==> src/rtl/matmul_pkg.sv <==
// Shared constants and state encoding for the matrix-multiply drain path.
package matmul_pkg;

  localparam int unsigned ACC_W   = 16;
  localparam int unsigned OUT_W   = 8;
  localparam int unsigned MAT_DIM = 4;
  localparam int unsigned ELEMS   = MAT_DIM * MAT_DIM;

  typedef enum logic [1:0] {
    IDLE = 2'd0,
    RUN  = 2'd1,
    DONE = 2'd2
  } strm_state_t;

endpackage

==> src/rtl/matmul_result_streamer_sync_fifo.sv <==
// Synchronous FIFO whose read word comes straight from storage flops; level
// tracks occupancy. Push when full and pop when empty are ignored.
module sync_fifo #(
  parameter int unsigned WIDTH = 8,
  parameter int unsigned DEPTH = 8
) (
  input  logic                       clk,
  input  logic                       rst,
  input  logic                       push,
  input  logic [WIDTH-1:0]           wdata,
  input  logic                       pop,
  output logic [WIDTH-1:0]           rdata,
  output logic                       full,
  output logic                       empty,
  output logic [$clog2(DEPTH):0]     level
);

  localparam int unsigned AW = $clog2(DEPTH);

  logic [WIDTH-1:0] mem [DEPTH];
  logic [AW-1:0]    wr_ptr;
  logic [AW-1:0]    rd_ptr;
  logic [AW:0]      cnt;
  logic             do_push;
  logic             do_pop;

  assign full    = (cnt == (AW+1)'(DEPTH));
  assign empty   = (cnt == '0);
  assign do_push = push && !full;
  assign do_pop  = pop && !empty;
  assign level   = cnt;
  assign rdata   = empty ? '0 : mem[rd_ptr];

  always_ff @(posedge clk) begin
    if (do_push) begin
      mem[wr_ptr] <= wdata;
    end
  end

  // DEPTH is a power of two, so pointer wrap is the natural overflow.
  always_ff @(posedge clk or negedge rst) begin
    if (!rst) begin
      wr_ptr <= '0;
      rd_ptr <= '0;
      cnt    <= '0;
    end else begin
      if (do_push) wr_ptr <= wr_ptr + 1'b1;
      if (do_pop)  rd_ptr <= rd_ptr + 1'b1;
      case ({do_push, do_pop})
        2'b10:   cnt <= cnt + 1'b1;
        2'b01:   cnt <= cnt - 1'b1;
        default: cnt <= cnt;
      endcase
    end
  end

endmodule

==> src/rtl/matmul_result_streamer.sv <==
// Drain stage: buffers accumulated results, saturates them to the output
// width and streams one MAT_DIM x MAT_DIM frame per start command.
module matmul_result_streamer #(
  parameter int unsigned ACC_W   = matmul_pkg::ACC_W,
  parameter int unsigned OUT_W   = matmul_pkg::OUT_W,
  parameter int unsigned MAT_DIM = matmul_pkg::MAT_DIM,
  parameter int unsigned DEPTH   = 8
) (
  input  logic                     clk,
  input  logic                     rst,
  input  logic                     start,
  input  logic                     in_valid,
  input  logic [ACC_W-1:0]         in_data,
  output logic                     in_ready,
  output logic                     out_valid,
  output logic [OUT_W-1:0]         out_data,
  input  logic                     out_ready,
  output logic                     out_last,
  output logic                     frame_done,
  output logic                     sat_flag,
  output logic                     busy,
  output logic [$clog2(DEPTH):0]   level
);

  import matmul_pkg::*;

  localparam int unsigned NWORDS = MAT_DIM * MAT_DIM;
  localparam int unsigned CNT_W  = $clog2(NWORDS) + 1;
  localparam logic [CNT_W-1:0] CNT_FULL = CNT_W'(NWORDS);
  localparam logic [CNT_W-1:0] CNT_LAST = CNT_W'(NWORDS - 1);
  localparam logic [ACC_W-1:0] SAT_MAX  = {{(ACC_W-OUT_W){1'b0}}, {OUT_W{1'b1}}};

  strm_state_t      state_q, state_d;
  logic [CNT_W-1:0] in_cnt, out_cnt;
  logic             run;
  logic             push, pop, over;
  logic             fifo_full, fifo_empty;
  logic [OUT_W-1:0] sat_data, fifo_rdata;

  assign over     = (in_data > SAT_MAX);
  assign sat_data = over ? '1 : in_data[OUT_W-1:0];
  assign push     = in_valid && in_ready;
  assign pop      = out_valid && out_ready;

  sync_fifo #(
    .WIDTH (OUT_W),
    .DEPTH (DEPTH)
  ) u_fifo (
    .clk   (clk),
    .rst   (rst),
    .push  (push),
    .wdata (sat_data),
    .pop   (pop),
    .rdata (fifo_rdata),
    .full  (fifo_full),
    .empty (fifo_empty),
    .level (level)
  );

  always_ff @(posedge clk or negedge rst) begin
    if (!rst) state_q <= IDLE;
    else      state_q <= state_d;
  end

  always_comb begin
    state_d = state_q;
    case (state_q)
      IDLE:    if (start) state_d = RUN;
      RUN:     if (pop && (out_cnt == CNT_LAST)) state_d = DONE;
      DONE:    state_d = IDLE;
      default: state_d = IDLE;
    endcase
  end

  always_comb begin
    run        = (state_q == RUN);
    busy       = (state_q != IDLE);
    frame_done = (state_q == DONE);
    in_ready   = run && !fifo_full && (in_cnt < CNT_FULL);
    out_valid  = run && !fifo_empty;
    out_data   = out_valid ? fifo_rdata : '0;
    out_last   = out_valid && (out_cnt == CNT_LAST);
  end

  always_ff @(posedge clk or negedge rst) begin
    if (!rst) begin
      in_cnt   <= '0;
      out_cnt  <= '0;
      sat_flag <= 1'b0;
    end else if ((state_q == IDLE) && start) begin
      in_cnt   <= '0;
      out_cnt  <= '0;
      sat_flag <= 1'b0;
    end else begin
      if (push) begin
        in_cnt <= in_cnt + 1'b1;
        if (over) sat_flag <= 1'b1;
      end
      if (pop) out_cnt <= out_cnt + 1'b1;
    end
  end

endmodule

==> config.mk <==
export PLATFORM = asap7
export DESIGN_NAME = matmul_result_streamer
export DESIGN_NICKNAME = d
export VERILOG_FILES = /design/src/rtl/matmul_pkg.sv /design/src/rtl/matmul_result_streamer_sync_fifo.sv /design/src/rtl/matmul_result_streamer.sv
export SDC_FILE = /design/constraint.sdc
export NUM_CORES = 1
export LEC_CHECK = 0
export BUFFER_PORTS_ARGS = -buffer_cell BUFx2_ASAP7_75t_R
export CAP_MARGIN = 20
export CORE_MARGIN = 2
export CORE_UTILIZATION = 45
export CORNER = TC
export CTS_CLUSTER_DIAMETER = 8
export CTS_CLUSTER_SIZE = 8
export DETAILED_ROUTE_END_ITERATION = 7
export GPL_TIMING_DRIVEN = 0
export HOLD_SLACK_MARGIN = 5.0
export PLACE_DENSITY_LB_ADDON = 0.08
export RECOVER_POWER = 25
export SLEW_MARGIN = 10
export SYNTH_ARGS = -nofsm -noshare
export SYNTH_HDL_FRONTEND = slang
export SYNTH_SLANG_ARGS = --single-unit
==> constraint.sdc <==
# times in ps, capacitances in fF
create_clock -name clk -period 372 [get_ports clk]
set_input_delay 18.6 -clock clk [delete_from_list [all_inputs] [get_ports clk]]
set_output_delay 18.6 -clock clk [all_outputs]
set_load 2 [all_outputs]
* Word-level counts from Yosys, hierarchy flattened
Memory sizes are Yosys's and may differ from the RTL's.
Index checks and enable logic that the tools add are counted.
** Word-level totals
- Register bits after elaboration :: 23
- RAM bits :: 64
- Output and inout port bits :: 18
- Logic and storage cells :: 61
- Memories :: 1
** Memory list
- u_fifo.mem :: words 8, bits a word 8, read ports 1, clocked after Yosys merged registers in 0, wr ports 1, RTL line matmul_result_streamer_sync_fifo.sv:20 : logic [WIDTH-1:0] mem [DEPTH];
** Operators by class
- $add $sub $neg :: 6
- Magnitude comparators :: 2
- Equality and inequality tests :: 8
- Mux-type cells :: 16
- Reductions and logical operators :: 21
** Operators with widths (count)
- 2-to-1 mux 8 bit :: 3
- 2-to-1 mux 5 bit :: 4
- greater-than comparator 16 x 8 -> 1 bit, second input constant :: 1
- adder 5 x 1 -> 5 bit, second input constant :: 2
- logical AND 1 bit :: 10
- nonzero test 2 bit :: 5
- one-hot mux 4 bit (2 select lines) :: 1
- adder 3 x 1 -> 3 bit, second input constant :: 2
- equality test 5 x 4 -> 1 bit, second input constant :: 1
- less-than comparator 5 bit, second input constant :: 1
- 2-to-1 mux 1 bit :: 5
- adder 4 x 1 -> 4 bit, second input constant :: 1
- equality test 2 x 1 -> 1 bit, second input constant :: 2
- equality test 2 bit, second input constant :: 2
- equality test 4 bit, second input constant :: 1
- logical NOT 4 bit :: 1
- 2-to-1 mux 2 bit :: 2
- one-hot mux 2 bit (2 select lines) :: 1
- AND reduction 2 bit :: 2
- subtractor 4 x 1 -> 4 bit, second input constant :: 1
- logical NOT 1 bit :: 2
- logical NOT 2 bit :: 1
- != test 2 x 1 -> 1 bit, second input constant :: 1
- != test 2 bit, second input constant :: 1

* Depth between registers and ports, before layout
Gate-level depths: netlist of run 1.
- Depth after elaboration :: 8
- Mapped depth :: 8

* By module
A second synthesis of run 1 with hierarchy kept.
** Second synthesis, totals
- Cells, all modules :: 490
- Area, all modules :: 64.691 um2
** By module, submodules not included
- sync_fifo :: instances 1, cells an instance 399, area each 52.969 um2, seq. area each 22.453 um2
- matmul_result_streamer :: instances 1, cells an instance 91, area each 11.722 um2, seq. area each 4.928 um2

* Worst setup path after synthesis of run 1
No wires, ideal clock.
- Kind :: reg-to-reg
- Start :: register u_fifo.cnt[3] (netlist: u_fifo.level[3])
- End :: register out_cnt[2]
- Arrival time :: 274.0 ps
- Required time :: 353.2 ps
- Slack :: 79.2 ps
- Cell stages (with the launch flop) :: 7
- Period minus slack after synthesis :: 292.8 ps
- Cell sequence :: DFFASRHQNx1 AND4x1 OR4x1 BUFx2 OR3x1 XOR2x2 AND2x2
** Between the ends
- Cells in the longest elaborated chain, start to end :: 5
** Ends and longest elaborated chain
- start: declaration :: RTL line matmul_result_streamer_sync_fifo.sv:23 : logic [AW:0] cnt;
- start signal: assignment :: RTL line matmul_result_streamer_sync_fifo.sv:50 : 2'b10: cnt <= cnt + 1'b1;
- start signal: assignment :: RTL line matmul_result_streamer_sync_fifo.sv:51 : 2'b01: cnt <= cnt - 1'b1;
- start signal: assignment :: RTL line matmul_result_streamer_sync_fifo.sv:52 : default: cnt <= cnt;
- logical NOT 4 bit :: RTL line matmul_result_streamer_sync_fifo.sv:28 : assign empty = (cnt == '0);
- logical NOT 1 bit :: RTL line matmul_result_streamer.sv:80 : out_valid = run && !fifo_empty;
- logical AND 1 bit :: RTL line matmul_result_streamer.sv:80
- logical AND 1 bit :: RTL line matmul_result_streamer.sv:43 : assign pop = out_valid && out_ready;
- nonzero test 2 bit (no source line)
- end signal: assignment :: RTL line matmul_result_streamer.sv:99 : if (pop) out_cnt <= out_cnt + 1'b1;
- end: declaration :: RTL line matmul_result_streamer.sv:34 : logic [CNT_W-1:0] in_cnt, out_cnt;
No other way between the ends.
A chain may end at the register's enable or synchronous reset.

* Worst setup path in the final report of run 1
- Start :: register u_fifo.rd_ptr[0]
- End :: output port out_data[4]
** Between the ends
- Cells in the longest elaborated chain, start to end :: 3
** Ends and longest elaborated chain
- start: declaration :: RTL line matmul_result_streamer_sync_fifo.sv:22 : logic [AW-1:0] rd_ptr;
- start signal: assignment :: RTL line matmul_result_streamer_sync_fifo.sv:48 : if (do_pop) rd_ptr <= rd_ptr + 1'b1;
- memory read (8 x 8 bit)
- 2-to-1 mux 8 bit :: RTL line matmul_result_streamer_sync_fifo.sv:32 : assign rdata = empty ? '0 : mem[rd_ptr];
- 2-to-1 mux 8 bit :: RTL line matmul_result_streamer.sv:81 : out_data = out_valid ? fifo_rdata : '0;
- end: declaration :: RTL line matmul_result_streamer.sv:16 : output logic [OUT_W-1:0] out_data,
No other way between the ends.

==> impl_metrics.py, run 1 <==
metrics = {
    "status": {
        "status": "finished clean",
    },
    "synthesis": {
        "ys_seq_area_frac": 0.428,
        "synthDistinctLibCells": 32,
        "synth_area_leader_cell": "DFFHQNx1",
        "synth_warnings": 1,
        "syn-cell-area_sq_um": 63.9,
        "yosys.area_share.xor_xnor": 0.0276,
        "synth_flop_cell": "DFFHQNx1",
        "ys_ff_latch": 87,
        "async_reset_ff_frac": 0.264,
        "yosys.area.top_type_share": 0.292,
        "synthSimpleGateAreaFrac": 0.262,
        "synthCells": 478,
        "synth_comb_area_leader": "simple AND/OR/NAND/NOR gates",
        "yosys.area_share.adder": 0.00319,
        "synth_compound_area_frac": 0.188,
        "syn_area_per_cell_sq_um": 0.134,
        "yosys-top-cells-area": "DFFHQNx1 (29%), NAND2x1 (14%), DFFASRHQNx1 (14%), OA21x2 (11%), OA211x2 (6.0%)",
    },
    "worst_setup_path": {
        "cp.arrival_ps": 340,
        "crit_type": "reg2out",
        "end_kind": "output pin",
        "cp-start-kind": "register",
        "crit_fanout": 10,
        "max_stage_delay_ps": 70,
        "critPathBufInv": 3,
        "crit_top_cell": "BUFx2",
        "crit_required_ps": 353,
        "worstPathCellList": "BUFx2, BUFx2, OA211x2, OR3x1, AND3x1, BUFx2",
        "critPathTopFamily": "buffers and inverters",
        "critical-path-slowest-cell": "DFFASRHQNx1",
    },
    "finish": {
        "diodes": 0,
        "stdcell_area_sq_um": 72.6,
        "syn2layout_area_growth_pct": 13.6,
        "drive_above_1_share": 0.405,
        "nets": 577,
    },
    "hold_path": {
        "hp-class": "in2async",
    },
    "clocking": {
        "clk_latency_ps": 65,
        "cts_made_buffers": 9,
        "clkSinkCount": 87,
        "clock_tree.htree_level_count": 3,
        "cts_tree": "built",
        "cts-root-buf": "BUFx4",
        "clk_pin_slew_ps": 26,
        "clockBufferDepth": 2,
    },
    "timing": {
        "whs_ps": 9.36,
        "worstMarginPinSlew_ps": 107,
        "fin_tns_setup_ps": 0,
        "rsz0062_at_grt": "false",
        "timing.final.crit_share": 0.965,
        "max_freq_ghz": 2.79,
        "worst_clock_skew_ps": 4.00,
        "period_minus_slack_ps": 359,
        "hold_viol": 0,
        "finalSetupViolCount": 0,
        "max_slew_margin": 0.666,
        "drv_slew": 0,
    },
    "detailed_routing": {
        "dr_wl_m3_um": 588,
        "dr.max_layer_used": "M5",
        "vias": 4343,
        "routed_wl_mm": 1.30,
        "wl_per_cell_um": 2.01,
        "drtIter0Drc": 101,
        "ant_nets": 0,
        "first_pass_iters": 3,
        "drc": 0,
        "viasPerCell": 6.72,
        "wl_m2_um": 577,
        "wl_m4_um": 99,
    },
    "floorplanning": {
        "die_x_um": 15.9,
        "io_pins": 39,
        "die_y_um": 15.9,
        "fp-row-count": 43,
        "core_sq_um": 137,
        "start_util": 0.466,
        "die_area_sq_um": 253,
    },
    "pwr": {
        "p_leak_nw": 66.3,
        "power.density_nw_per_um2": 15200,
        "irDropWorstVdd_mv": 4.73,
        "power.total_mw": 1.10,
    },
    "global_routing": {
        "gr-total-overflow": 0,
        "grt_pass1_vias": 3891,
        "grt_max_degree": 24,
        "grt_use_total": 0.0641,
        "grt_pass1_wl_mm": 2.03,
    },
    "place": {
        "hpwl_um": 936,
        "portBuffers": 38,
        "gp_congestion": 0.555,
        "dpl_cell_area_sq_um": 70.2,
    },
    "job": {
        "maxCapViolCount": 0,
    },
}
[cells in the mapped netlist (6+ instances only)]
master / number
BUFx3: 7
INVx1: 46
OA211x2: 33
OR3x1: 20
BUFx2: 14
XNOR2x2: 7
OR2x2: 11
AND2x2: 11
AND3x1: 19
DFFHQNx1: 64
OR5x1: 6
NAND2x1: 102
OR4x1: 10
OA21x2: 66
DFFASRHQNx1: 23
[registers in the layout, indices dropped and copies added, names as in the netlist]
name / flops
u_fifo.mem: 64
u_fifo.rd_ptr: 3
sat_flag: 1
out_cnt: 5
in_cnt: 5
u_fifo.wr_ptr: 3
state_q: 2
u_fifo.level: 4
[logic make-up after synthesis]
group | after synthesis
adders and majority gates | 1
DFF | 87
xor gates and xnor gates | 11
and+or+nand+nor | 186
buffers and inverters | 81
AOI/OAI and AO/OA | 111
other | 1
[worst register-to-register path, delay by kind of cell (launching register included)]
kind | cells | stage delay, ps
AND/OR/NAND/NOR | 3 | 101
buffers and inverters | 4 | 94
AO/OA/AOI/OAI | 1 | 23
flip-flops | 1 | 84
[path summary, 6_finish.rpt]
check / from / endpoint / slack, ps / cells past startpoint
setup / recovery: u_fifo.rd_ptr[0] / out_data[4] / 13 / 6
hold / removal: rst / u_fifo.level[2] / 9 / 4
setup reg to reg: state_q[1] / u_fifo.mem[6][6] / 60 / 8
hold reg to reg: u_fifo.level[1] / u_fifo.level[1] / 65 / 1
max in group asynchronous: rst / out_cnt[3] / 332 / 4
min in group clk: in_valid / u_fifo.wr_ptr[0] / 10 / 3
[area by class of cell]
class,count,area (sq um)
fillers,773,64.7
multi-input cells,309,30.7
flip-flops and latches,87,27.4
plain buffers,33,3.54
repair buffers,44,3.22
well taps,86,2.51
inverters,48,2.14
clock buffers,14,1.91
tie cells,23,1.01
clock inverters,2,0.190
[placed cells by master (no fill, tap or decap), types with 9 or more instances in the layout]
cell type	netlist	routed
DFFASRHQNx1	23	23
OA211x2	33	33
BUFx2	14	58
OA21x2	66	66
BUFx4	0	9
AND3x1	19	19
OR3x1	20	20
AND2x2	11	11
NAND2x1	102	102
OR2x2	11	11
DFFHQNx1	64	64
OR4x1	10	10
TIEHIx1	1	23
INVx1	46	47
[stage by stage]
step,setup WS [ps],std cells,util
4_1_cts,2.18,645,0.529
3_3_place_gp,61.9,624,0.511
5_1_grt,1.44,646,0.529
6_report,13.1,646,0.529
3_5_place_dp,62.0,624,0.511
2_1_floorplan,79.2,500,-
[power by group]
group	switching (mW)	leakage [nW]	internal [mW]	total, mW
Clock	0.0970	2.74	0.0991	0.196
Combinational	0.266	45.9	0.268	0.534
Sequential	0.0410	17.6	0.332	0.373
Total	0.404	66.3	0.700	1.10
[routing by layer]
metal  vias up  GRT usage
M5           0     0.0192
M1        1716          -
M6           0          0
M7           -          0
M2        2388      0.158
M4          34     0.0197
M3         205      0.117
[what timing repair did]
item                       in CTS  in global routing
setup endpoints to repair       0                  8
hold endpoints to repair       25                  0
hold buffers                    5                  0
setup buffers                   0                  1
resized for setup               0                  0
(Power assumes the default switching activity.)
==> inputs of run 2 (changes only) <==
CORE_ASPECT_RATIO = 0.7   (was not set)
==> impl_metrics.py, run 2 (synthesized netlist as in run 1, its figures left out) <==
metrics = {
    "status": {
        "status": "finished clean",
    },
    "clocking": {
        "clk_pin_slew_ps": 27,
        "clk_latency_ps": 66,
        "cts-root-buf": "BUFx4",
        "cts_made_buffers": 9,
        "clockBufferDepth": 2,
        "clkSinkCount": 87,
        "cts_tree": "built",
        "clock_tree.htree_level_count": 3,
    },
    "timing": {
        "fin_tns_setup_ps": 0,
        "drv_slew": 0,
        "finalSetupViolCount": 0,
        "rsz0062_at_grt": "false",
        "hold_viol": 0,
        "period_minus_slack_ps": 355,
        "timing.final.crit_share": 0.954,
        "max_slew_margin": 0.637,
        "worstMarginPinSlew_ps": 116,
        "max_freq_ghz": 2.82,
        "worst_clock_skew_ps": 4.49,
    },
    "worst_setup_path": {
        "crit_required_ps": 353,
        "crit_fanout": 10,
        "critical-path-slowest-cell": "DFFASRHQNx1",
        "critPathBufInv": 3,
        "crit_type": "reg2out",
        "cp-start-kind": "register",
        "end_kind": "output pin",
        "r2r_setup_slack_ps": 54,
        "max_stage_delay_ps": 76,
        "crit_top_cell": "BUFx2",
        "worstPathCellList": "BUFx3, BUFx2, OA211x2, OR3x1, AND3x1, BUFx2",
        "cp.arrival_ps": 336,
        "critPathTopFamily": "buffers and inverters",
    },
    "floorplanning": {
        "die_area_sq_um": 255,
        "die_x_um": 18.2,
        "fp-row-count": 36,
        "core_sq_um": 138,
        "die_y_um": 14.0,
        "io_pins": 39,
        "start_util": 0.465,
    },
    "place": {
        "gp_congestion": 0.563,
        "hpwl_mm": 1.00,
        "portBuffers": 38,
        "dpl_cell_area_sq_um": 69.8,
    },
    "pwr": {
        "p_clk_frac": 0.165,
        "irDropWorstVdd_mv": 3.26,
        "switching_share": 0.374,
        "p_leak_nw": 66.2,
        "p_seq_frac": 0.340,
        "power.switching_uw": 410,
        "combPwrFrac": 0.494,
        "power.density_nw_per_um2": 15200,
        "internal-power_uw": 686,
    },
    "finish": {
        "syn2layout_area_growth_pct": 12.7,
        "top_register": "u_fifo.mem",
        "fill_cells": 751,
        "largest_register_ffs": 64,
        "layout_commonest_cell": "NAND2x1",
        "nets": 577,
        "top_regs": "u_fifo.mem x64, in_cnt x5, out_cnt x5",
        "drive_above_1_share": 0.405,
        "mostFrequentLayoutCells": "NAND2x1 (102), OA21x2 (66), DFFHQNx1 (64)",
        "diodes": 0,
        "stdcell_area_sq_um": 72.1,
    },
    "detailed_routing": {
        "first_pass_iters": 3,
        "routed_wl_mm": 1.38,
        "drc": 0,
        "viasPerCell": 7.09,
        "drtIter0Drc": 76,
        "wl_per_cell_um": 2.18,
        "ant_nets": 0,
        "vias": 4483,
    },
    "hold_path": {
        "hp-class": "in2reg",
    },
    "global_routing": {
        "grt_pass1_vias": 3931,
        "grt_pass1_wl_mm": 2.12,
        "grt_max_degree": 24,
        "grt_use_total": 0.0655,
        "gr-total-overflow": 0,
    },
    "job": {
        "maxCapViolCount": 0,
    },
}
==> run 2: changes by cell type in the layout (fill, tap and decap cells not counted), sizes merged <==
cell / before / now
BUF: 91 / 89
INV: 50 / 52
==> run 2: layout make-up <==
type	instances	area, sq um	share of cell area
Tie cell	23	1.01	0.0140
Timing Repair Buffer	44	3.22	0.0447
Buffer	33	3.63	0.0504
Clock inverter	4	0.321	0.00445
Clock buffer	12	1.55	0.0214
Tap cell	72	2.10	0.0291
Sequential cell	87	27.4	0.380
Inverter	48	2.14	0.0297
Multi-Input combinational cell	309	30.7	0.426
==> run 2: power by group through the flow <==
stage | Sequential, mW | Combinational [mW] | Clock, mW
2_1_floorplan | 0.380 | 0.431 | 0
3_3_place_gp | 0.386 | 0.534 | 0
3_5_place_dp | 0.387 | 0.537 | 0
4_1_cts | 0.376 | 0.539 | 0.184
5_1_grt | 0.377 | 0.568 | 0.191
6_report | 0.373 | 0.542 | 0.181
==> run 2: repair_timing <==
item,CTS,global route
hold buffers,5,0
endpoints found under the hold margin,25,0
resized for setup,0,1
endpoints found under the setup margin,0,8
setup buffers,0,1
==> run 2: worst min-delay path, stage by stage <==
cell,delay [ps]
BUFx2,21
AO32x1,26
XNOR2x2,26
==> run 2: per-stage QoR <==
| step | utilization | power, mW | cells | worst slack [ps] | hold WS, ps |
|---|---|---|---|---|---|
| after floorplan | - | 0.811 | 500 | 79.2 | -2.56 |
| after global placement | 0.507 | 0.919 | 610 | 60.5 | 37.6 |
| after detailed placement | 0.507 | 0.924 | 610 | 58.3 | 40.9 |
| after CTS | 0.524 | 1.10 | 631 | 2.29 | 6.30 |
| after global routing | 0.524 | 1.14 | 632 | 5.56 | 5.27 |
| final | 0.524 | 1.10 | 632 | 17.2 | 7.44 |
==> run 2: per-layer routing <==
metal | vias to the layer above | wire length [um] | share of wire | GRT usage
M1 | 1716 | - | - | -
M5 | 0 | 36 | 0.026 | 0.0169
M2 | 2527 | 657 | 0.48 | 0.172
M4 | 35 | 104 | 0.076 | 0.0221
M7 | - | 0 | 0 | 0
M6 | 0 | 0 | 0 | 0
M3 | 205 | 579 | 0.42 | 0.110
==> run 2: path summary, 6_finish.rpt <==
kind / startpoint / depth (start not counted) / to
max: u_fifo.rd_ptr[0] / 6 / out_data[4]
min: in_valid / 3 / u_fifo.level[2]
max reg2reg: state_q[1] / 8 / u_fifo.mem[5][6]
min reg2reg: u_fifo.mem[1][6] / 2 / u_fifo.mem[1][6]
max in group asynchronous: rst / 4 / out_cnt[4]
min in group asynchronous: rst / 4 / u_fifo.level[2]
==> inputs of run 3 (changes only) <==
RECOVER_POWER = not set   (was 25)
==> impl_metrics.py, run 3 (synthesized netlist as in run 1, its figures left out) <==
metrics = {
    "finish": {
        "nets": 577,
        "layout_commonest_cell": "NAND2x1",
        "fin_util": 0.524,
        "diodes": 0,
        "top_register": "u_fifo.mem",
        "mostFrequentLayoutCells": "NAND2x1 (102), OA21x2 (66), DFFHQNx1 (64)",
        "syn2layout_area_growth_pct": 12.8,
        "drive_above_1_share": 0.407,
        "largest_register_ffs": 64,
        "final-instance-count-excl-fill": 632,
        "top_regs": "u_fifo.mem x64, in_cnt x5, out_cnt x5",
    },
    "place": {
        "hpwl_mm": 1.00,
        "portBuffers": 38,
        "dp_cells": 610,
        "gp_congestion": 0.563,
    },
    "floorplanning": {
        "core_sq_um": 138,
        "fp-row-count": 36,
        "die_x_um": 18.2,
        "die_area_sq_um": 255,
        "start_util": 0.465,
        "io_pins": 39,
        "die_y_um": 14.0,
    },
    "clocking": {
        "clk_pin_slew_ps": 27,
        "clk_latency_ps": 66,
        "clock_tree.htree_level_count": 3,
        "clkSinkCount": 87,
        "cts-root-buf": "BUFx4",
        "cts_made_buffers": 9,
        "cts_tree": "built",
        "clockBufferDepth": 2,
    },
    "pwr": {
        "irDropWorstVdd_mv": 3.26,
        "p_leak_nw": 66.2,
        "power.density_nw_per_um2": 15200,
        "power.total_mw": 1.10,
    },
    "detailed_routing": {
        "wl_per_cell_um": 2.18,
        "drc": 0,
        "ant_nets": 0,
        "drtIter0Drc": 76,
        "wl_m4_um": 104,
        "first_pass_iters": 3,
        "routed_wl_mm": 1.38,
        "wl_m2_um": 657,
        "vias": 4483,
        "dr_wl_m3_um": 579,
        "viasPerCell": 7.09,
    },
    "global_routing": {
        "grt_max_degree": 24,
        "grt_pass1_vias": 3931,
        "grt_pass1_wl_mm": 2.12,
        "grt_use_total": 0.0655,
        "gr-total-overflow": 0,
    },
    "worst_setup_path": {
        "crit_required_ps": 353,
        "end_kind": "output pin",
        "crit_type": "reg2out",
        "cp.arrival_ps": 336,
        "crit_fanout": 10,
        "cp-start-kind": "register",
    },
    "timing": {
        "period_minus_slack_ps": 355,
        "whs_ps": 7.44,
        "worst_clock_skew_ps": 4.49,
        "finalSetupViolCount": 0,
        "timing.final.crit_share": 0.954,
        "rsz0062_at_grt": "false",
        "max_slew_margin": 0.637,
        "hold_viol": 0,
        "fin_tns_setup_ps": 0,
        "drv_slew": 0,
        "worstMarginPinSlew_ps": 116,
        "max_freq_ghz": 2.82,
    },
    "job": {
        "maxCapViolCount": 0,
    },
    "hold_path": {
        "hp-class": "in2reg",
    },
    "status": {
        "status": "finished clean",
    },
}
==> run 3: power breakdown <==
part,leakage [nW],switching (mW),internal (mW),total (mW)
combinational,46.2,0.271,0.271,0.542
clock,2.35,0.0984,0.0828,0.181
sequential,17.6,0.0411,0.332,0.374
==> run 3: worst max-delay path, stage by stage, from the launching register on <==
cell,delay [ps]
DFFASRHQNx1,76
BUFx3,40
BUFx2,38
OA211x2,41
OR3x1,32
AND3x1,18
BUFx2,21
==> run 3: worst paths after layout <==
check | end | start | depth (start not counted) | slack [ps]
setup / recovery | out_data[4] | u_fifo.rd_ptr[0] | 6 | 17
hold / removal | u_fifo.level[2] | in_valid | 3 | 7
setup reg to reg | u_fifo.mem[5][6] | state_q[1] | 8 | 54
hold reg to reg | u_fifo.mem[1][6] | u_fifo.mem[1][6] | 2 | 65
max in group asynchronous | out_cnt[4] | rst | 4 | 328
min in group asynchronous | u_fifo.level[2] | rst | 4 | 8
==> run 3: area by class of cell <==
class,count,area [sq um]
Tie cell,23,1.01
Tap cell,72,2.10
Buffer,33,3.63
Fill cell,750,65.4
Clock inverter,4,0.321
Timing Repair Buffer,44,3.22
Inverter,48,2.16
Sequential cell,87,27.4
Clock buffer,12,1.55
Multi-Input combinational cell,309,30.7
==> run 3: timing repair <==
| action | in CTS | in global routing |
|---|---|---|
| hold endpoints to repair | 25 | 0 |
| setup endpoints to repair | 0 | 8 |
| setup buffers | 0 | 1 |
| hold buffers | 5 | 0 |
| resized for setup | 0 | 1 |
==> run 3: stage by stage <==
stage	instance area (sq um)	setup slack, ps
finish	72.1	17.2
global route	72.1	5.56
CTS	72.0	2.29
detailed placement	69.8	58.3
global placement	69.8	60.5
floorplan	64.9	79.2
==> run 3: metal layers <==
layer	GRT usage	share of wire	vias to the layer above
M1	-	-	1716
M2	0.172	0.48	2527
M3	0.110	0.42	205
M4	0.0221	0.076	35
M5	0.0169	0.026	0
M6	0	0	0
M7	0	0	-
